The PDK used here is IHP SG13G2 with a modified .lib file: the timing, capacitance and power values were changed, while the .lef, .gds and wire RC files are unchanged. All results below are for the modified .lib, and differ from what the original PDK gives.

**src/rtl/rocket_bfm_arb_pkg.sv**
```systemverilog
// Shared types and constants for the RocketBFM message-channel arbiter.
package rocket_bfm_arb_pkg;

  typedef enum logic {IDLE, BUSY} arb_state_e;

  localparam int PKT_CNT_W = 16;

  // A single requester still needs a one-bit source index.
  function automatic int src_width(input int n);
    return (n > 1) ? $clog2(n) : 1;
  endfunction

endpackage

```
**src/rtl/rocket_bfm_rr_pick.sv**
```systemverilog
// Rotating-priority picker: returns the first asserted request after ptr, wrapping modulo N_REQ.
module rocket_bfm_rr_pick
  import rocket_bfm_arb_pkg::*;
#(
  parameter int N_REQ = 4,
  localparam int SRC_W = src_width(N_REQ)
) (
  input  logic [N_REQ-1:0] req,
  input  logic [SRC_W-1:0] ptr,
  output logic             found,
  output logic [SRC_W-1:0] index
);

  always_comb begin : pick
    logic [SRC_W-1:0] cand;
    found = 1'b0;
    index = '0;
    cand  = '0;
    for (int k = 1; k <= N_REQ; k++) begin
      cand = SRC_W'((int'(ptr) + k) % N_REQ);
      if (!found && req[cand]) begin
        found = 1'b1;
        index = cand;
      end
    end
  end

endmodule

```
**src/rtl/rocket_bfm_msg_arb.sv**
```systemverilog
// Packet-locking round-robin arbiter sharing one message channel among per-core RocketBFMs,
// with a stall watchdog that reclaims the channel from a requester that stops mid-packet.
module rocket_bfm_msg_arb
  import rocket_bfm_arb_pkg::*;
#(
  parameter int N_REQ   = 4,
  parameter int DATA_W  = 32,
  parameter int TIMEOUT = 1024,
  localparam int SRC_W  = src_width(N_REQ)
) (
  input  logic                    clock,
  input  logic                    reset,
  input  logic [N_REQ-1:0]        en_mask,
  input  logic [N_REQ-1:0]        req_valid,
  input  logic [N_REQ*DATA_W-1:0] req_data,
  input  logic [N_REQ-1:0]        req_last,
  output logic [N_REQ-1:0]        req_ready,
  output logic                    msg_valid,
  output logic [DATA_W-1:0]       msg_data,
  output logic                    msg_last,
  output logic [SRC_W-1:0]        msg_src,
  input  logic                    msg_ready,
  output logic                    busy,
  output logic                    timeout_err,
  output logic [SRC_W-1:0]        err_src,
  output logic [PKT_CNT_W-1:0]    pkt_count
);

  arb_state_e       state;
  logic [SRC_W-1:0] ptr;
  logic [SRC_W-1:0] grant;
  logic [31:0]      stall_cnt;
  logic             pick_found;
  logic [SRC_W-1:0] pick_idx;

  // Enables only matter at arbitration time; once granted, the mask is ignored.
  rocket_bfm_rr_pick #(.N_REQ(N_REQ)) u_pick (
    .req   (req_valid & en_mask),
    .ptr   (ptr),
    .found (pick_found),
    .index (pick_idx)
  );

  always_comb begin
    req_ready = '0;
    msg_valid = 1'b0;
    msg_data  = '0;
    msg_last  = 1'b0;
    msg_src   = '0;
    busy      = (state == BUSY);
    if (state == BUSY) begin
      msg_src = grant;
      for (int i = 0; i < N_REQ; i++) begin
        if (grant == SRC_W'(i)) begin
          msg_valid    = req_valid[i];
          msg_data     = req_data[i*DATA_W +: DATA_W];
          msg_last     = req_last[i];
          req_ready[i] = msg_ready;
        end
      end
    end
  end

  // Backpressure with valid data is not a stall; only an absent beat advances the watchdog.
  always_ff @(posedge clock) begin
    if (reset) begin
      state       <= IDLE;
      ptr         <= SRC_W'(N_REQ - 1);
      grant       <= '0;
      stall_cnt   <= '0;
      pkt_count   <= '0;
      err_src     <= '0;
      timeout_err <= 1'b0;
    end else begin
      timeout_err <= 1'b0;
      case (state)
        IDLE: begin
          if (pick_found) begin
            grant     <= pick_idx;
            state     <= BUSY;
            stall_cnt <= '0;
          end
        end
        BUSY: begin
          if (msg_valid) begin
            stall_cnt <= '0;
            if (msg_ready && msg_last) begin
              state     <= IDLE;
              ptr       <= grant;
              pkt_count <= pkt_count + 16'd1;
            end
          end else if (TIMEOUT != 0) begin
            if (stall_cnt == 32'(TIMEOUT - 1)) begin
              timeout_err <= 1'b1;
              err_src     <= grant;
              state       <= IDLE;
              ptr         <= grant;
            end else begin
              stall_cnt <= stall_cnt + 32'd1;
            end
          end
        end
        default: state <= IDLE;
      endcase
    end
  end

endmodule

```
**config.mk**
```make
export PLATFORM = ihp-sg13g2
export DESIGN_NAME = rocket_bfm_msg_arb
export DESIGN_NICKNAME = d
export VERILOG_FILES = /design/src/rtl/rocket_bfm_arb_pkg.sv /design/src/rtl/rocket_bfm_rr_pick.sv /design/src/rtl/rocket_bfm_msg_arb.sv
export SDC_FILE = /design/constraint.sdc
export NUM_CORES = 1
export LEC_CHECK = 0
export ABC_AREA = 1
export BUFFER_PORTS_ARGS = -buffer_cell sg13g2_buf_2
export CAP_MARGIN = 20
export CORE_ASPECT_RATIO = 0.7
export CORE_MARGIN = 20
export CORE_UTILIZATION = 51
export CTS_CLUSTER_SIZE = 4
export DETAILED_ROUTE_END_ITERATION = 8
export HOLD_SLACK_MARGIN = 0.08
export LIB_FILES = /design/modified/sg13g2_stdcell_typ_1p20V_25C.lib
export PLACE_DENSITY = 0.83
export RECOVER_POWER = 25
export SLEW_MARGIN = 20
export SYNTH_ARGS = -nofsm -noshare
export SYNTH_HDL_FRONTEND = slang
export SYNTH_SLANG_ARGS = --single-unit
```
**constraint.sdc**
```tcl
create_clock -name clock -period 1.78 [get_ports clock]
set_clock_uncertainty 0.2 [all_clocks]
set_input_delay 0 -clock clock [delete_from_list [all_inputs] [get_ports clock]]
set_output_delay 0 -clock clock [all_outputs]
set_load 0.01 [all_outputs]
```
**ihp-sg13g2_excerpts/config.mk**
```make
# Excerpt of ihp-sg13g2/config.mk
# A value set with ?= is a default, which the design's own settings replace.
export DONT_USE_CELLS += \
sg13g2_lgcp_1 \
sg13g2_sighold \
sg13g2_slgcp_1 \
sg13g2_dfrbp_2
export MIN_ROUTING_LAYER    ?= Metal2
export MAX_ROUTING_LAYER    ?= Metal5
```
**ihp-sg13g2_excerpts/tech.lef**
```lef
# Excerpt of ihp-sg13g2/lef/sg13g2_tech.lef
LAYER Metal1
  TYPE ROUTING ;
  DIRECTION HORIZONTAL ;
  PITCH 0.42 ;
  WIDTH 0.16 ;
END Metal1
LAYER Metal2
  TYPE ROUTING ;
  DIRECTION VERTICAL ;
  PITCH 0.48 ;
  WIDTH 0.20 ;
END Metal2
LAYER Metal3
  TYPE ROUTING ;
  DIRECTION HORIZONTAL ;
  PITCH 0.42 ;
  WIDTH 0.20 ;
END Metal3
LAYER Metal4
  TYPE ROUTING ;
  DIRECTION VERTICAL ;
  PITCH 0.48 ;
  WIDTH 0.20 ;
END Metal4
LAYER Metal5
  TYPE ROUTING ;
  DIRECTION HORIZONTAL ;
  PITCH 0.42 ;
  WIDTH 0.20 ;
END Metal5
# Excerpt of ihp-sg13g2/lef/sg13g2_stdcell.lef
SITE CoreSite
  CLASS CORE ;
  SIZE 0.48 BY 3.78 ;
END CoreSite
```
**ihp-sg13g2_excerpts/setRC.tcl**
```tcl
# Excerpt of ihp-sg13g2/setRC.tcl
# kohm/um and pF/um, for estimates until the routed wires are extracted.
set_layer_rc -layer Metal2 -resistance 2.53519E-03 -capacitance 1.69121E-04
set_layer_rc -layer Metal3 -resistance 1.54329E-03 -capacitance 1.82832E-04
set_layer_rc -layer Metal4 -resistance 6.31424E-04 -capacitance 1.66454E-04
set_layer_rc -layer Metal5 -resistance 6.84051E-04 -capacitance 8.57431E-05
set_wire_rc -signal -resistance 2.07259E-03 -capacitance 1.73072E-04
set_wire_rc -clock -resistance 2.48603E-03 -capacitance 1.44812E-04
```
**ihp-sg13g2_excerpts/modified/cells.lib**
```liberty
/* Modified .lib (not the original IHP SG13G2 values) */
/* An excerpt, not the whole library; the values are the modified ones that the flow read. Cells:
   for some kinds of gate, the type with the most total area after synthesis (run 1). It also covers
   part of the worst setup path after synthesis (run 1). Some of that path's arcs have their delay
   table, with only the index points near the path's slews and loads. Of an arc's conditions, only
   those that set its delay on the path are kept. The other tables are samples, cut to their first
   index points. Other cells, attributes and tables are omitted. */
/* /design/modified/sg13g2_stdcell_typ_1p20V_25C.lib (modified) */
library (sg13g2_stdcell_typ_1p20V_25C) {
  delay_model : table_lookup;
  capacitive_load_unit (1,pf);
  leakage_power_unit : "1pW";
  time_unit : "1ns";
  voltage_unit : "1V";
  nom_voltage : 1.2;
  power_lut_template (POWER_7x7ds1) {
    variable_1 : input_transition_time;
    variable_2 : total_output_net_capacitance;
  }
  lu_table_template (TIMING_DELAY_7x7ds1) {
    variable_1 : input_net_transition;
    variable_2 : total_output_net_capacitance;
  }
  power_lut_template (passive_POWER_7x1ds1) {
    variable_1 : input_transition_time;
  }
  cell (sg13g2_a21oi_1) {
    area : 9.072;
    cell_leakage_power : 84.713;
    pin (Y) {
      direction : "output";
      function : "!((A1*A2)+B1)";
      timing () {
        related_pin : "B1";
        timing_sense : negative_unate;
        timing_type : combinational;
        when : "(A1 * !A2)";
        cell_rise (TIMING_DELAY_7x7ds1) {
          index_1 ("0.0186, 0.0966");
          index_2 ("0.001, 0.0234");
          values ( \
            "0.0318613, 0.128075", \
            "0.0514614, 0.153446" \
          );
        }
      }
    }
    pin (A1) {
      direction : "input";
      capacitance : 0.00310434;
    }
    pin (A2) {
      direction : "input";
      capacitance : 0.00314097;
    }
    pin (B1) {
      direction : "input";
      capacitance : 0.00296464;
    }
  }
  cell (sg13g2_and3_1) {
    area : 12.7008;
    cell_leakage_power : 107.063;
    pin (X) {
      direction : "output";
      function : "(A*B*C)";
      timing () {
        related_pin : "A";
        timing_sense : positive_unate;
        timing_type : combinational;
        cell_rise (TIMING_DELAY_7x7ds1) {
          index_1 ("0.0186, 0.0966, 0.174");
          index_2 ("0.001, 0.0234, 0.039");
          values ( \
            "0.0827084, 0.152267, 0.192713", \
            "0.111964, 0.181993, 0.222703", \
            "0.133261, 0.204702, 0.245433" \
          );
        }
      }
    }
    pin (A) {
      direction : "input";
      capacitance : 0.00271322;
    }
    pin (B) {
      direction : "input";
      capacitance : 0.00269042;
    }
    pin (C) {
      direction : "input";
      capacitance : 0.00269905;
    }
  }
  cell (sg13g2_buf_1) {
    area : 7.2576;
    cell_leakage_power : 62.8807;
    pin (X) {
      direction : "output";
      function : "A";
    }
    pin (A) {
      direction : "input";
      capacitance : 0.00172018;
    }
  }
  cell (sg13g2_buf_4) {
    area : 14.5152;
    pin (X) {
      direction : "output";
      function : "A";
      timing () {
        related_pin : "A";
        timing_sense : positive_unate;
        timing_type : combinational;
        cell_fall (TIMING_DELAY_7x7ds1) {
          index_1 ("0.0186, 0.0966, 0.174");
          index_2 ("0.001, 0.0936");
          values ( \
            "0.0593224, 0.120314", \
            "0.0948528, 0.156802", \
            "0.118299, 0.18223" \
          );
        }
      }
    }
    pin (A) {
      direction : "input";
      capacitance : 0.00281363;
    }
  }
  cell (sg13g2_dfrbpq_1) {
    area : 48.9888;
    cell_leakage_power : 403.308;
    pin (Q) {
      direction : "output";
      function : "IQ";
      timing () {
        related_pin : "CLK";
        timing_sense : non_unate;
        timing_type : rising_edge;
        cell_rise (TIMING_DELAY_7x7ds1) {
          index_1 ("0.0186, 0.0966");
          index_2 ("0.001, 0.0234, 0.039");
          values ( \
            "0.106292, 0.150658, 0.180113", \
            "0.13184, 0.176597, 0.206131" \
          );
        }
      }
    }
    pin (CLK) {
      direction : "input";
      capacitance : 0.00227114;
      internal_power () {
        rise_power (passive_POWER_7x1ds1) {
          index_1 ("0.0186, 0.0966");
          values ( \
            "0.00938978, 0.00906142" \
          );
        }
      }
    }
    pin (D) {
      direction : "input";
      capacitance : 0.00116409;
    }
    pin (RESET_B) {
      direction : "input";
      capacitance : 0.00417106;
    }
    ff (IQ,IQN) {
      clear : "RESET_B'";
      clocked_on : "CLK";
      next_state : "D";
    }
  }
  cell (sg13g2_inv_1) {
    area : 5.4432;
    cell_leakage_power : 34.0217;
    pin (Y) {
      direction : "output";
      function : "!(A)";
      timing () {
        related_pin : "A";
        timing_sense : negative_unate;
        timing_type : combinational;
        cell_rise (TIMING_DELAY_7x7ds1) {
          index_1 ("0.0186, 0.0966");
          index_2 ("0.001, 0.0234");
          values ( \
            "0.0189195, 0.0781051", \
            "0.0366467, 0.117189" \
          );
        }
      }
      internal_power () {
        related_pin : "A";
        rise_power (POWER_7x7ds1) {
          index_1 ("0.0186, 0.0966, 0.174");
          index_2 ("0.001, 0.0234, 0.039");
          values ( \
            "0.00136653, 0.00175728, 0.0017519", \
            "0.00136613, 0.00153977, 0.00160876", \
            "0.00153126, 0.00148964, 0.00153131" \
          );
        }
      }
    }
    pin (A) {
      direction : "input";
      capacitance : 0.00223661;
    }
  }
  cell (sg13g2_nand2_1) {
    area : 7.2576;
    cell_leakage_power : 57.6844;
    pin (Y) {
      direction : "output";
      function : "!(A*B)";
    }
    pin (A) {
      direction : "input";
      capacitance : 0.00274163;
    }
    pin (B) {
      direction : "input";
      capacitance : 0.00282921;
    }
  }
  cell (sg13g2_nand2b_2) {
    area : 14.5152;
    pin (Y) {
      direction : "output";
      function : "!(!A_N*B)";
      timing () {
        related_pin : "B";
        timing_sense : negative_unate;
        timing_type : combinational;
        cell_fall (TIMING_DELAY_7x7ds1) {
          index_1 ("0.0186, 0.0966, 0.174");
          index_2 ("0.001, 0.0468, 0.078");
          values ( \
            "0.0225471, 0.105859, 0.160571", \
            "0.0398097, 0.139708, 0.195038", \
            "0.0493996, 0.169129, 0.227828" \
          );
        }
      }
    }
    pin (A_N) {
      direction : "input";
      capacitance : 0.0020897;
    }
    pin (B) {
      direction : "input";
      capacitance : 0.00533488;
    }
  }
  cell (sg13g2_nor2_1) {
    area : 7.2576;
    cell_leakage_power : 58.8757;
    pin (Y) {
      direction : "output";
      function : "!(A+B)";
    }
    pin (A) {
      direction : "input";
      capacitance : 0.00243254;
    }
    pin (B) {
      direction : "input";
      capacitance : 0.00233525;
    }
  }
  cell (sg13g2_nor2_2) {
    area : 10.8864;
    pin (Y) {
      direction : "output";
      function : "!(A+B)";
      timing () {
        related_pin : "B";
        timing_sense : negative_unate;
        timing_type : combinational;
        cell_rise (TIMING_DELAY_7x7ds1) {
          index_1 ("0.0186, 0.0966");
          index_2 ("0.001, 0.0234, 0.039");
          values ( \
            "0.0298185, 0.0953445, 0.139176", \
            "0.0495215, 0.127912, 0.172728" \
          );
        }
      }
    }
    pin (A) {
      direction : "input";
      capacitance : 0.00464266;
    }
    pin (B) {
      direction : "input";
      capacitance : 0.00448346;
    }
  }
  cell (sg13g2_o21ai_1) {
    area : 9.072;
    cell_leakage_power : 103.845;
    pin (Y) {
      direction : "output";
      function : "!((A1+A2)*B1)";
      timing () {
        related_pin : "A1";
        timing_sense : negative_unate;
        timing_type : combinational;
        cell_rise (TIMING_DELAY_7x7ds1) {
          index_1 ("0.0186, 0.0966, 0.174");
          index_2 ("0.001, 0.0234");
          values ( \
            "0.0374312, 0.125231", \
            "0.053395, 0.143378", \
            "0.063775, 0.158908" \
          );
        }
      }
      internal_power () {
        related_pin : "B1";
        rise_power (POWER_7x7ds1) {
          index_1 ("0.0186, 0.0966");
          index_2 ("0.001, 0.0234");
          values ( \
            "0.0017434, 0.00227209", \
            "0.00158552, 0.00202911" \
          );
        }
      }
    }
    pin (A1) {
      direction : "input";
      capacitance : 0.00266352;
    }
    pin (A2) {
      direction : "input";
      capacitance : 0.00263907;
    }
    pin (B1) {
      direction : "input";
      capacitance : 0.00253561;
    }
  }
  cell (sg13g2_or2_1) {
    area : 9.072;
    cell_leakage_power : 62.0433;
    pin (X) {
      direction : "output";
      function : "(A+B)";
      timing () {
        related_pin : "A";
        timing_sense : positive_unate;
        timing_type : combinational;
        cell_rise (TIMING_DELAY_7x7ds1) {
          index_1 ("0.0186, 0.0966");
          index_2 ("0.001, 0.0234, 0.039");
          values ( \
            "0.047348, 0.102766, 0.13925", \
            "0.0785655, 0.134424, 0.170952" \
          );
        }
      }
    }
    pin (A) {
      direction : "input";
      capacitance : 0.00246875;
    }
    pin (B) {
      direction : "input";
      capacitance : 0.00229712;
    }
  }
  cell (sg13g2_tiehi) {
    area : 7.2576;
    cell_leakage_power : 34.259;
    pin (L_HI) {
      direction : "output";
      function : "1";
    }
  }
  cell (sg13g2_xnor2_1) {
    area : 14.5152;
    cell_leakage_power : 126.599;
    pin (Y) {
      direction : "output";
      function : "!(A^B)";
      timing () {
        related_pin : "A";
        timing_sense : non_unate;
        timing_type : combinational;
        cell_rise (TIMING_DELAY_7x7ds1) {
          index_1 ("0.0186, 0.0966, 0.174");
          index_2 ("0.001, 0.0234, 0.039");
          values ( \
            "0.0478686, 0.164045, 0.243185", \
            "0.0721053, 0.192353, 0.271814", \
            "0.0871615, 0.216803, 0.29695" \
          );
        }
      }
    }
    pin (A) {
      direction : "input";
      capacitance : 0.00539692;
    }
    pin (B) {
      direction : "input";
      capacitance : 0.00488478;
    }
  }
}
```
The following results are with the modified .lib, not the original.
# Word level (Yosys, flattened, before mapping)
# Index checks and enable logic that the tools add are counted.
# classes
add_sub_neg,6
eq_ne,7
n_bitwise,3
n_mux,50
order_cmp,4
reduce_logical,15
# ops
operator,n
2-to-1 mux 32 bit,8
case mux 32 bit (2 select lines),1
"adder 32 x 1 -> 32 bit, second input constant",1
"== test 32 x 10 -> 1 bit, second input constant",1
2-to-1 mux 1 bit,27
"adder 16 x 1 -> 16 bit, second input constant",1
2-to-1 mux 2 bit,8
"< comparator 2 x 3 -> 1 bit, second input constant",4
AND reduction 3 bit,3
binary-select mux 1 bit (select 2 bit),4
"adder 2 x 1 -> 2 bit, second input constant",2
"adder 2 bit, second input constant",2
AND 4 bit,1
"== test 2 bit, second input constant",2
logical AND 1 bit,4
2-to-1 mux 4 bit,1
AND reduction 2 bit,2
zero test 1 bit,3
"inequality test 3 bit, second input constant",1
OR reduction 3 bit,1
"== test 2 x 1 -> 1 bit, second input constant",1
zero test 2 bit,1
"inequality test 2 x 1 -> 1 bit, second input constant",1
"inequality test 2 bit, second input constant",1
3 further kinds,4
# totals
in_bits,143
elab_cells,92
reg_bits,56

# Logic depth before layout (Yosys ltp)
# Gate-level depths: netlist (run 1).
# depth
depth_word,15
mapped_depth,18
depth_no_buf,17

# Hierarchy
# A second synthesis (run 1) with hierarchy kept.
# hier_totals
hier_cells,730
hier_area_um2,8077.7
# by_module_without_submodules
module,n_inst,seq_area_each_um2,cells_each,area_each_um2
rocket_bfm_msg_arb,1,2743.4,681,7655.0
rocket_bfm_rr_pick,1,0.0,49,422.8

# Worst setup path before layout (run 1)
# OpenSTA, ideal clock, no wires.
# synth_path
path_type,register -> register
startpoint,register grant[1]
endpoint,register stall_cnt[9]
stages_incl_launch_ff,18
slack_ns,0.506
synth_period_minus_slack_ns,1.274
arrival_time_ns,0.993
n_path_buf,5
setup_ns,0.080
cell_sequence,dfrbpq_1 buf_8 inv_2 nand2_1 buf_4 o21ai_1 inv_1 nand2b_2 nor2_2 nand2_1 o21ai_1 buf_8 o21ai_1 buf_4 inv_4 buf_8 nand2_1 a21oi_1
# synth_between
elab_chain_len,8
# synth_lines
element,line_no,source
"start, declared",rocket_bfm_msg_arb.sv:31,logic [SRC_W-1:0] grant;
"start signal, assigned",rocket_bfm_msg_arb.sv:79,grant <= pick_idx;
zero test 2 bit,rocket_bfm_msg_arb.sv:54,if (grant == SRC_W'(i)) begin
2-to-1 mux 1 bit (3 in a row),rocket_bfm_msg_arb.sv:54,
2-to-1 mux 1 bit *,rocket_bfm_msg_arb.sv:54,
2-to-1 mux 1 bit *,rocket_bfm_msg_arb.sv:51,if (state == BUSY) begin
2-to-1 mux 32 bit / inequality test 3 bit (equally long branches),--,
case mux 32 bit (2 select lines) / AND reduction 2 bit (equally long branches),--,
"end signal, assigned",rocket_bfm_msg_arb.sv:99,stall_cnt <= stall_cnt + 32'd1;
"end, declared",rocket_bfm_msg_arb.sv:32,logic [31:0] stall_cnt;
# Mark *: on every way between the ends. The rest lies on a longest branch, timed or not.
# A chain may end at the register's enable or synchronous reset.

# Final worst setup path (run 1)
# layout_path
startpoint,register grant[1]
endpoint,register pkt_count[6]
# layout_between
elab_chain_len,8
# layout_lines
element,line_no,source
zero test 2 bit,rocket_bfm_msg_arb.sv:54,
2-to-1 mux 1 bit (4 in a row),rocket_bfm_msg_arb.sv:54,
2-to-1 mux 1 bit,rocket_bfm_msg_arb.sv:51,
logical AND 1 bit,rocket_bfm_msg_arb.sv:87,if (msg_ready && msg_last) begin
AND reduction 3 bit (no line) *,--,
"end signal, assigned",rocket_bfm_msg_arb.sv:90,pkt_count <= pkt_count + 16'd1;
"end, declared",rocket_bfm_msg_arb.sv:26,output logic [PKT_CNT_W-1:0] pkt_count
# Marks and branches as above.

# The excerpt's cells in the synthesized netlist (run 1)
# synth_cell_usage
lib_cell,n,total_area_um2
dfrbpq_1,56,2743.4
o21ai_1,141,1279.2
inv_1,184,1001.5
nand2_1,132,958.0
a21oi_1,33,299.4
nor2_1,37,268.5
buf_1,20,145.2
nor2_2,12,130.6
and3_1,4,50.8
buf_4,2,29.0
xnor2_1,2,29.0
or2_1,2,18.1
nand2b_2,1,14.5
tiehi,1,7.3
other types (18),100,1088.6
all cells,727,8063.2

# Slew, load and delay along the worst setup path after synthesis (run 1)
# OpenSTA, ideal clock, no wires.
# synth_launch
path_type,register -> register
launch_clock_arrival_ns,0.0000
# synth_arcs
lib_cell,pins,edge_in_out,input_slew_ns,fanout,output_load_pF,arc_delay_ns
dfrbpq_1,CLK -> Q,rise -> rise,0.0000,1,0.0066,0.1113
buf_8,A -> X,rise -> rise,0.0263,7,0.0230,0.0648
inv_2,A -> Y,rise -> fall,0.0240,3,0.0102,0.0274
nand2_1,A -> Y,fall -> rise,0.0207,1,0.0029,0.0237
buf_4,A -> X,rise -> rise,0.0218,8,0.0192,0.0830
o21ai_1,A2 -> Y,rise -> fall,0.0347,1,0.0022,0.0276
inv_1,A -> Y,fall -> rise,0.0186,1,0.0054,0.0306
nand2b_2,B -> Y,rise -> fall,0.0276,3,0.0098,0.0409
nor2_2,B -> Y,fall -> rise,0.0367,7,0.0205,0.0942
nand2_1,A -> Y,rise -> fall,0.0991,2,0.0051,0.0606
o21ai_1,A1 -> Y,fall -> rise,0.0452,1,0.0066,0.0651
buf_8,A -> X,rise -> rise,0.0591,10,0.0309,0.0829
o21ai_1,A2 -> Y,rise -> fall,0.0290,1,0.0027,0.0278
buf_4,A -> X,fall -> fall,0.0249,7,0.0239,0.0773
inv_4,A -> Y,fall -> rise,0.0316,9,0.0296,0.0381
buf_8,A -> X,rise -> rise,0.0364,10,0.0262,0.0707
nand2_1,A -> Y,rise -> fall,0.0260,1,0.0029,0.0331
a21oi_1,B1 -> Y,fall -> rise,0.0251,1,0.0012,0.0342
# synth_path_end
arrival_time_ns,0.9933
t_required_ns,1.4996
slack_ns,0.5063

The following results are with the modified .lib, not the original.
==> flow_metrics.env, run 1 <==
export IMPL_instances_no_fill=1213
export IMPL_final_min_clock_period_ps=1770
export IMPL_cts_path_max_buffers=2
export IMPL_cp_data_required_time_ps=1660
export IMPL_place_area_sq_mm=0.0102
export IMPL_first_iter_violations=1054
export IMPL_synth_seq_area_share_pct=34.0
export IMPL_timing_rr_end="pkt_count[6]$_SDFFE_PP0P_"
export IMPL_nNetsFinal=1358
export IMPL_antenna_cells=0
export IMPL_yosysTopAreaCell="dfrbpq_1"
export IMPL_hold_violations=0
export IMPL_cts_tree="done"
export IMPL_syn_inst=727
export IMPL_grt_ovfl_total=0
export IMPL_tightest_slew_ps=268
export IMPL_synthSimpleGateAreaFrac_pct=27.3
export IMPL_place_inst=989
export IMPL_layout_drive_gt1_share_pct=20.7
export IMPL_synth_most_common_cell="inv_1"
export IMPL_grt_first_pass_wirelength_um=50900
export IMPL_hold_class="register to register"
export IMPL_hold_end="stall_cnt[25]$_SDFFE_PP0P_"
export IMPL_rsz0062_at_grt="yes"
export IMPL_cts_htree_levels=3
export IMPL_post_route_drc_count=0
export IMPL_ant_nets=0
export IMPL_clk_pin_slew_worst_paths_ps=30
export IMPL_worstSetupPathType="register to register"
export IMPL_cp_max_fo=7
export IMPL_drv_slew=0
export IMPL_synth_area_per_cell_sq_um=11.1
export IMPL_slew_headroom_pct=89.3
export IMPL_cts_sinks=56
export IMPL_drv_cap=0
export IMPL_p_int_mw=2.44
export IMPL_numCtsBuffers=9
export IMPL_finalCritPeriodShare_pct=99.3
export IMPL_rrSetupSlack_ps=10
export IMPL_wl_per_cell_um=30.8
export IMPL_netlist_area_sq_mm=0.00806
export IMPL_clkPwrFrac_pct=17.8
export IMPL_drtPass1Iterations=7
export IMPL_arrival_ps=1650
export IMPL_rows=27
export IMPL_io_pins=203
export IMPL_vias=7673
export IMPL_die_w_um=190
export IMPL_clk_latency_ps=160
export IMPL_synth_top_area_share_pct=34.0
export IMPL_dieArea_sq_mm=0.0276
export IMPL_worst_setup_path_end_kind="register"
export IMPL_synth_seq_cells=56
export IMPL_core_area_sq_mm=0.0153
export IMPL_setup_ws_ps=12.4
export IMPL_nWellTaps=0
export IMPL_wl_um=37400
export IMPL_synth_comb_area_leader="simple AND/OR/NAND/NOR gates"
export IMPL_synthTopCellsByCount="184 x inv_1, 141 x o21ai_1, 132 x nand2_1, 56 x dfrbpq_1, 37 x nor2_1"
export IMPL_pre_cts_ws_ps=205
export IMPL_portBuffers=202
export IMPL_die_h_um=145
export IMPL_place_gp_congestion=0.633
export IMPL_cp_start_kind="register"
export IMPL_hpwlAfterDp_um=19500
export IMPL_p_sw_mw=0.974
export IMPL_p_leak_nw=160
export IMPL_peakVddDrop_mv=5.43
export IMPL_max_freq_ghz=0.566
export IMPL_start_util_pct=52.8
export IMPL_antenna_found_initial=0
export IMPL_reg2reg_depth=17
export IMPL_grt_usage_pct=16.3
export IMPL_finalSetupViolCount=0
export IMPL_outcome="finished, final reports clean"
export IMPL_finish_instance_area_sq_mm=0.0139
export IMPL_yosysWarnings=1
export IMPL_whs_path_depth=2
export IMPL_grt_max_degree=9
export IMPL_drv_fanout=0
export IMPL_synth_compound_area_share_pct=21.4
export IMPL_cts_root_buffer_cell="buf_8"
export IMPL_p_sw_share_pct=28.5
export IMPL_avgViaCountPerCell=6.33
export IMPL_holdCritStartpoint="stall_cnt[25]$_SDFFE_PP0P_"
export IMPL_syn2layout_area_growth_pct=72.6
export IMPL_r2r_start="grant[1]$_SDFFE_PP0P_"
export IMPL_ys_top_cells_by_area="dfrbpq_1 34%, o21ai_1 16%, inv_1 12%, nand2_1 12%, a21oi_1 3.7%"
export IMPL_synth_cell_types=32
export IMPL_comb_power_share_pct=38.7
export IMPL_ys_flop_type="dfrbpq_1"
export IMPL_seq_power_share_pct=43.5
export IMPL_grt_pass1_vias=6815
export IMPL_powerDensity_mw_per_mm2=246
export IMPL_muxShareOfSynthArea_pct=0
export IMPL_synth_xor_area_share_pct=0.360
## per-stage QoR
step	setup TNS [ps]	hold slack, ps	total power [mW]	utilization, %
6_report	0	73.0	3.42	91.0
5_1_grt	-291	81.8	3.53	91.0
4_1_cts	0	20.4	3.18	89.8
3_5_place_dp	0	-84.8	2.24	67.0
3_3_place_gp	0	-89.0	2.23	67.0
2_1_floorplan	0	-107	1.94	-
## cells by family after synthesis
| family | count (synthesis) |
|---|---|
| and+or+nand+nor | 263 |
| other | 1 |
| AOI/OAI and AO/OA | 185 |
| DFF | 56 |
| buffers and inverters | 220 |
| xor gates and xnor gates | 2 |
## area by class of cell
class,count,area (sq um)
Clock buffer,9,212
Fill cell,379,1370
Inverter,189,1050
Multi-Input combinational cell,450,4020
Sequential cell,56,2750
Tie cell,56,406
Timing Repair Buffer,453,5480
## cells in the final DEF, fill, tap and decap left out, types with 6 or more instances in the layout
master and count:
a21oi_1 33, a221oi_1 6, buf_1 55, buf_2 195
buf_8 9, dfrbpq_1 51, dlygate4sd3_1 201, inv_1 182
nand2_1 126, nand2_2 13, nand2b_1 8, nand3_1 10
nand4_1 19, nor2_1 37, nor2_2 12, nor2b_1 6
nor3_1 11, o21ai_1 141, tiehi 56
## power groups by stage
stage	Sequential, mW	Clock, mW	Combinational (mW)
floorplan	1.49	0	0.451
global placement	1.49	0	0.733
detailed placement	1.50	0	0.744
CTS	1.48	0.596	1.11
global route	1.49	0.659	1.38
finish	1.49	0.607	1.32
## metal layers
layer	up-vias	track usage (%)	wire length, um	part of all wire [%]
Metal1	3225	-	-	-
Metal2	3491	38.8	15600	42
Metal3	879	23.4	14700	39
Metal4	78	5.55	6790	18
Metal5	-	0	320	0.86
## state kept, by name (all words and copies together) (netlist names)
name / cells
busy: 1
err_src: 2
grant: 2
pkt_count: 16
ptr: 2
stall_cnt: 32
timeout_err: 1
## how the worst max path moves through the flow
stage / to / slack, ps / cells past startpoint / startpoint
CTS: pkt_count[14]$_SDFFE_PP0P_ / 8 / 8 / pkt_count[5]$_SDFFE_PP0P_
global placement: stall_cnt[6]$_SDFFE_PP0P_ / 270 / 10 / stall_cnt[1]$_SDFFE_PP0P_
floorplan: stall_cnt[9]$_SDFFE_PP0P_ / 510 / 17 / grant[1]$_SDFFE_PP0P_
global route: pkt_count[6]$_SDFFE_PP0P_ / -80 / 17 / grant[1]$_SDFFE_PP0P_
detailed placement: stall_cnt[31]$_SDFFE_PP0P_ / 200 / 12 / stall_cnt[1]$_SDFFE_PP0P_
finish: pkt_count[6]$_SDFFE_PP0P_ / 10 / 17 / grant[1]$_SDFFE_PP0P_
## critical path, cell delays in order (launching register included)
cell and delay (ps):
dfrbpq_2 150, inv_2 40, nor2_2 80, inv_4 50
o21ai_1 40, nand2b_2 90, nand2_2 50, nor2_2 140
nand2_2 80, nor2_2 90, nand2_2 50, nor2_2 60
nand2_2 60, nor2_2 60, inv_2 40, nand2_1 30
a21oi_1 20, dlygate4sd3_1 360
## repair_timing
action / CTS / global route
endpoints found under the hold margin: 88 / 3
hold buffers: 200 / 3
endpoints found under the setup margin: 0 / 51
resized for setup: 0 / 32
setup buffers: 0 / 15
Power figures use the tool's default switching activity.
==> run 2: changes to the inputs <==
--- a/config.mk
+++ b/config.mk
@@ -10,12 +10,12 @@
 export CAP_MARGIN = 20
 export CORE_ASPECT_RATIO = 0.7
 export CORE_MARGIN = 20
-export CORE_UTILIZATION = 51
+export CORE_UTILIZATION = 46
 export CTS_CLUSTER_SIZE = 4
 export DETAILED_ROUTE_END_ITERATION = 8
 export HOLD_SLACK_MARGIN = 0.08
 export LIB_FILES = /design/modified/sg13g2_stdcell_typ_1p20V_25C.lib
-export PLACE_DENSITY = 0.83
+export PLACE_DENSITY = 0.79
 export RECOVER_POWER = 25
 export SLEW_MARGIN = 20
 export SYNTH_ARGS = -nofsm -noshare
==> constraint.sdc (replaced) <==
create_clock -name clock -period 1.4 [get_ports clock]
set_clock_uncertainty 0.2 [all_clocks]
set_input_delay 0 -clock clock [delete_from_list [all_inputs] [get_ports clock]]
set_output_delay 0 -clock clock [all_outputs]
set_load 0.01 [all_outputs]
The following results are with the modified .lib, not the original.
==> run 2 against run 1 <==
Compared with the run above: the flow now finishes with violations (setup timing); critical endpoint is now stall_cnt[13]$_SDFFE_PP0P_; largest cell class unchanged; wire length rose by 14%; global-route usage down 0.27 points; clock power up 33%; sequential power up 27%; non-clock buffer count increased by 36.
==> flow_metrics.env, run 2 (synthesis results as in run 1) <==
export IMPL_rsz0062_at_grt="yes"
export IMPL_syn2layout_area_growth_pct=77.9
export IMPL_arrival_ps=1390
export IMPL_path_cells="dlygate4sd3_1, buf_2, nand2_2, inv_2, o21ai_1, nand2_2, nor2_2, nand2_1, o21ai_1, buf_8, buf_2, nor3_2, buf_1, inv_1, nand2_1, a21oi_1"
export IMPL_crit_end="stall_cnt[13]$_SDFFE_PP0P_"
export IMPL_comb_power_share_pct=36.5
export IMPL_cts_htree_levels=3
export IMPL_grt_pass1_vias=6917
export IMPL_hold_class="register to register"
export IMPL_powerDensity_mw_per_mm2=296
export IMPL_cp_start_kind="primary input"
export IMPL_drv_slew=0
export IMPL_ant_nets=0
export IMPL_peakVddDrop_mv=4.57
export IMPL_start_util_pct=48.2
export IMPL_top_regs="stall_cnt (32), pkt_count (16)"
export IMPL_p_sw_mw=1.29
export IMPL_wl_um=42600
export IMPL_r2r_start="stall_cnt[27]$_SDFFE_PP0P_"
export IMPL_final_min_clock_period_ps=1510
export IMPL_tightest_slew_ps=265
export IMPL_p_sw_share_pct=30.3
export IMPL_p_leak_nw=200
export IMPL_antenna_cells=0
export IMPL_mostFrequentLayoutCells="198 x dlygate4sd3_1, 193 x buf_2, 166 x inv_1, 141 x o21ai_1, 119 x nand2_1"
export IMPL_finalSetupViolCount=31
export IMPL_cts_sinks=56
export IMPL_grt_first_pass_wirelength_um=52500
export IMPL_dieArea_sq_mm=0.0299
export IMPL_worst_setup_path_end_kind="register"
export IMPL_violations="setup timing"
export IMPL_drtPass1Iterations=5
export IMPL_cts_tree="done"
export IMPL_drv_fanout=0
export IMPL_hold_ws_ps=74.8
export IMPL_die_h_um=151
export IMPL_core_area_sq_mm=0.0167
export IMPL_first_iter_violations=1168
export IMPL_cpLargestDelayFamily="buffers and inverters"
export IMPL_crit_start="en_mask[1]"
export IMPL_finalCritPeriodShare_pct=108
export IMPL_wl_per_cell_um=34.1
export IMPL_grt_max_degree=9
export IMPL_slew_headroom_pct=89.4
export IMPL_layout_drive_gt1_share_pct=22.9
export IMPL_post_route_drc_count=0
export IMPL_timing_rr_end="stall_cnt[13]$_SDFFE_PP0P_"
export IMPL_top_register="stall_cnt"
export IMPL_grt_usage_pct=16.1
export IMPL_portBuffers=202
export IMPL_layout_commonest_cell="dlygate4sd3_1"
export IMPL_avgViaCountPerCell=6.66
export IMPL_crit_slowest_cell="dlygate4sd3_1"
export IMPL_clkPwrFrac_pct=19.0
export IMPL_nNetsFinal=1394
export IMPL_cp_data_required_time_ps=1270
export IMPL_outcome="finished with violations"
export IMPL_max_freq_ghz=0.660
export IMPL_cts_root_buffer_cell="buf_8"
export IMPL_die_w_um=198
export IMPL_instances_no_fill=1249
export IMPL_rows=28
export IMPL_antenna_found_initial=0
export IMPL_grt_ovfl_total=0
export IMPL_p_int_mw=2.96
export IMPL_hpwlAfterDp_um=19400
export IMPL_cpPeakStageDelay_ps=350
export IMPL_clk_latency_ps=160
export IMPL_cp_max_fo=5
export IMPL_reg2reg_depth=12
export IMPL_vias=8321
export IMPL_drv_cap=0
export IMPL_place_gp_congestion=0.634
export IMPL_whs_path_depth=3
export IMPL_io_pins=203
export IMPL_largest_register_ffs=32
export IMPL_nWellTaps=0
export IMPL_hold_violations=0
export IMPL_path_depth=16
export IMPL_rrSetupSlack_ps=-110
export IMPL_setup_ws_ps=-114
export IMPL_numCtsBuffers=9
export IMPL_cts_path_max_buffers=2
export IMPL_worst_path_buf_inv=7
export IMPL_worstSetupPathType="primary input to register"
export IMPL_seq_power_share_pct=44.5
export IMPL_place_inst=1006
export IMPL_clk_pin_slew_worst_paths_ps=30
-- run 2: cell types whose count changed in the layout (fill, tap and decap cells not counted), moves of 4 or more --
cell | before | now
inv_2 | 5 | 19
buf_1 | 55 | 85
inv_1 | 182 | 166
buf_8 | 9 | 13
nand2_2 | 13 | 20
nand2_1 | 126 | 119
buf_4 | 2 | 6
-- run 2: worst reg2reg max path: cells and delay by family, from the launching register on --
family / cells / stage delay, ps
buffers and inverters: 4 / 330
DFF: 1 / 150
AOI/OAI and AO/OA: 2 / 180
and+or+nand+nor: 6 / 580
-- run 2: power groups by stage --
| stage | Clock, mW | Combinational (mW) | Sequential (mW) |
|---|---|---|---|
| CTS | 0.769 | 1.22 | 1.88 |
| floorplan | 0 | 0.573 | 1.89 |
| detailed placement | 0 | 0.957 | 1.90 |
| global placement | 0 | 0.951 | 1.90 |
| global route | 0.846 | 1.62 | 1.89 |
| finish | 0.805 | 1.55 | 1.89 |
-- run 2: how the worst min path moves through the flow --
| stage | startpoint | end | slack [ps] |
|---|---|---|---|
| CTS | stall_cnt[3]$_SDFFE_PP0P_ | stall_cnt[3]$_SDFFE_PP0P_ | 10 |
| global route | stall_cnt[10]$_SDFFE_PP0P_ | stall_cnt[10]$_SDFFE_PP0P_ | 90 |
| floorplan | msg_ready | req_ready[3] | -110 |
| finish | stall_cnt[17]$_SDFFE_PP0P_ | stall_cnt[17]$_SDFFE_PP0P_ | 70 |
| global placement | reset | stall_cnt[4]$_SDFFE_PP0P_ | -30 |
| detailed placement | reset | stall_cnt[4]$_SDFFE_PP0P_ | -30 |
-- run 2: through the flow --
| step | power (mW) | setup slack [ps] | TNS, ps | area, sq um | util (%) |
|---|---|---|---|---|---|
| 6_report | 4.25 | -114 | -1310 | 14300 | 85.8 |
| 5_1_grt | 4.36 | -169 | -3260 | 14300 | 85.8 |
| 4_1_cts | 3.87 | 6.73 | 0 | 13900 | 82.9 |
| 3_5_place_dp | 2.86 | -5.60 | -5.60 | 10400 | 62.0 |
| 3_3_place_gp | 2.85 | 66.6 | 0 | 10400 | 62.0 |
| 2_1_floorplan | 2.46 | 126 | 0 | 8460 | - |
-- run 2: final cells by class --
type / count / area (sq um)
inverters: 189 / 1090
flip-flops and latches: 56 / 2750
repair buffers: 489 / 5830
multi-input cells: 450 / 4060
clock buffers: 9 / 212
tie cells: 56 / 406
fillers: 477 / 2370
-- run 2: routing by layer --
metal | wire, um | track usage (%) | vias up
Metal1 | - | - | 3296
Metal2 | 16400 | 39.1 | 3741
Metal3 | 14800 | 20.5 | 1191
Metal4 | 10900 | 8.27 | 93
Metal5 | 466 | 0 | -
-- run 2: what timing repair did --
action	4_1_cts	5_1_grt
setup buffers	0	35
pin swaps	0	29
endpoints found under the setup margin	16	77
hold endpoints to repair	86	3
hold buffers	200	3
gates resized for setup	6	72
==> run 3: changes to the inputs <==
==> constraint.sdc (replaced) <==
create_clock -name clock -period 1.4 [get_ports clock]
set_clock_uncertainty 0.2 [all_clocks]
set_input_delay 0.07 -clock clock [delete_from_list [all_inputs] [get_ports clock]]
set_output_delay 0.07 -clock clock [all_outputs]
set_load 0.01 [all_outputs]
The following results are with the modified .lib, not the original.
==> run 3 against run 2 <==
Compared with the run above: the flow still finishes with violations (setup timing); sequential power about the same; via count is 31% lower; clock power fell by 7.2%; non-clock buffer count down 156; first-iteration DRC count down 78%; worst hold slack got worse by 13 ps; die area unchanged; critical path type is now register to register; critical endpoint is now stall_cnt[17]$_SDFFE_PP0P_; highest routed layer is now Metal4.
==> flow_metrics.env, run 3 (synthesis results as in run 1) <==
export IMPL_clk_pin_slew_worst_paths_ps=30
export IMPL_antenna_found_initial=0
export IMPL_hold_ws_ps=61.4
export IMPL_nWellTaps=0
export IMPL_p_int_mw=2.73
export IMPL_vias=5763
export IMPL_hold_violations=0
export IMPL_critical_path_most_common_cell="nand4_1"
export IMPL_rsz0062_at_grt="yes"
export IMPL_antenna_cells=0
export IMPL_p_sw_mw=0.958
export IMPL_holdCritStartpoint="stall_cnt[2]$_SDFFE_PP0P_"
export IMPL_syn2layout_area_growth_pct=45.7
export IMPL_hold_class="register to register"
export IMPL_clkPwrFrac_pct=20.2
export IMPL_peakVddDrop_mv=5.30
export IMPL_grt_pass1_vias=5536
export IMPL_p_leak_nw=234
export IMPL_io_pins=203
export IMPL_r2r_start="stall_cnt[0]$_SDFFE_PP0P_"
export IMPL_nNetsFinal=1238
export IMPL_drv_slew=0
export IMPL_clk_latency_ps=150
export IMPL_finalCritPeriodShare_pct=103
export IMPL_cts_root_buffer_cell="buf_8"
export IMPL_drv_fanout=0
export IMPL_reg2reg_depth=11
export IMPL_hpwlAfterDp_um=19800
export IMPL_cp_max_fo=4
export IMPL_grt_max_degree=9
export IMPL_timing_rr_end="stall_cnt[17]$_SDFFE_PP0P_"
export IMPL_worst_setup_path_end_kind="register"
export IMPL_portBuffers=202
export IMPL_first_iter_violations=259
export IMPL_cts_tree="done"
export IMPL_core_area_sq_mm=0.0167
export IMPL_ant_nets=0
export IMPL_final_min_clock_period_ps=1440
export IMPL_dieArea_sq_mm=0.0299
export IMPL_worstSetupPathType="register to register"
export IMPL_cts_htree_levels=3
export IMPL_mostFrequentLayoutCells="189 x buf_2, 182 x inv_1, 141 x o21ai_1, 127 x nand2_1, 79 x buf_1"
export IMPL_wl_um=24700
export IMPL_finalSetupViolCount=2
export IMPL_crit_slowest_cell="nand4_1"
export IMPL_cp_data_required_time_ps=1270
export IMPL_drv_cap=0
export IMPL_cts_path_max_buffers=2
export IMPL_hold_end="stall_cnt[2]$_SDFFE_PP0P_"
export IMPL_whs_path_depth=3
export IMPL_rrSetupSlack_ps=-40
export IMPL_seq_power_share_pct=51.2
export IMPL_place_area_sq_mm=0.0104
export IMPL_largest_register_ffs=32
export IMPL_die_h_um=151
export IMPL_cpPeakStageDelay_ps=190
export IMPL_numCtsBuffers=9
export IMPL_outcome="finished with violations"
export IMPL_worst_path_buf_inv=2
export IMPL_tightest_slew_ps=190
export IMPL_cpLargestDelayFamily="simple AND/OR/NAND/NOR gates"
export IMPL_grt_first_pass_wirelength_um=36500
export IMPL_max_freq_ghz=0.696
export IMPL_finish_instance_area_sq_mm=0.0118
export IMPL_setup_ws_ps=-36.0
export IMPL_cts_sinks=56
export IMPL_avgViaCountPerCell=5.27
export IMPL_powerDensity_mw_per_mm2=314
export IMPL_layout_drive_gt1_share_pct=22.4
export IMPL_layout_commonest_cell="buf_2"
export IMPL_place_gp_congestion=0.624
export IMPL_post_route_drc_count=0
export IMPL_die_w_um=198
export IMPL_p_sw_share_pct=26.0
export IMPL_grt_usage_pct=10.7
export IMPL_pre_cts_ws_ps=20.4
export IMPL_path_cells="nand2_2, nor2_2, nand4_1, buf_2, nor3_2, nand4_1, nor3_2, nand4_1, nand2_1, inv_1, nor2_1"
export IMPL_comb_power_share_pct=28.5
export IMPL_arrival_ps=1310
export IMPL_wl_per_cell_um=22.6
export IMPL_cp_start_kind="register"
export IMPL_drtPass1Iterations=4
export IMPL_start_util_pct=48.2
export IMPL_rows=28
export IMPL_top_regs="stall_cnt (32), pkt_count (16)"
export IMPL_total_power_mw=3.69
export IMPL_violations="setup timing"
export IMPL_grt_ovfl_total=0
export IMPL_top_register="stall_cnt"
export IMPL_slew_headroom_pct=92.4
[run 3: cell types whose count changed in the layout (fill, tap and decap cells not counted), moves of 6 or more]
cell,previous run,this run
dlygate4sd3_1,198,60
inv_1,166,182
inv_2,19,6
nand2_1,119,127
nand2_2,20,12
buf_1,85,79
[run 3: cell type report]
type	count	area, sq um
tie	56	406
timing repair buffer	333	3340
multi-input combinational	450	4000
clock buffer	9	212
sequential	56	2750
fill	904	4960
inverter	189	1050
[run 3: worst max path at each step]
stage	start	end	slack, ps	cells past startpoint
floorplan	grant[1]$_SDFFE_PP0P_	stall_cnt[9]$_SDFFE_PP0P_	130	17
global placement	grant[0]$_SDFFE_PP0P_	msg_data[23]	60	10
detailed placement	grant[0]$_SDFFE_PP0P_	msg_data[23]	20	10
CTS	stall_cnt[1]$_SDFFE_PP0P_	stall_cnt[11]$_SDFFE_PP0P_	30	9
global route	stall_cnt[2]$_SDFFE_PP0P_	stall_cnt[17]$_SDFFE_PP0P_	-140	11
finish	stall_cnt[0]$_SDFFE_PP0P_	stall_cnt[17]$_SDFFE_PP0P_	-40	11
[run 3: through the flow]
stage          setup TNS, ps  cells  utilization [%]
4_1_cts                    0   1075             69.2
6_report               -64.7   1093             70.3
3_5_place_dp               0   1008             62.1
3_3_place_gp               0   1008             62.1
2_1_floorplan              0    782                -
5_1_grt                -1050   1093             70.3
[run 3: per-layer routing]
layer / GRT usage (%) / wire (um) / vias to the layer above / part of all wire, %
Metal1: - / - / 2986 / -
Metal2: 25.8 / 12300 / 2600 / 50
Metal3: 17.9 / 11500 / 177 / 47
Metal4: 0 / 872 / 0 / 3.5
Metal5: 0 / 0 / - / 0
[run 3: what timing repair did]
item	4_1_cts	5_1_grt
endpoints found under the setup margin	14	62
gates resized for setup	8	26
hold endpoints to repair	49	3
pin swaps	0	12
setup buffers	0	15
cloned	0	0
hold buffers	58	3
[run 3: worst reg2reg max path: stages, from the launching register on]
cell      delay (ps)
dfrbpq_2         140
nand2_2           40
nor2_2            70
nand4_1           90
buf_2            110
nor3_2           110
nand4_1          140
nor3_2           120
nand4_1          190
nand2_1           70
inv_1             30
nor2_1            40
[run 3: power groups by stage]
stage / logic [mW] / clock network (mW) / registers, mW
after floorplan: 0.573 / 0 / 1.89
after global placement: 0.949 / 0 / 1.90
after detailed placement: 0.955 / 0 / 1.90
after CTS: 1.00 / 0.769 / 1.89
after global routing: 1.16 / 0.822 / 1.89
final: 1.05 / 0.747 / 1.89
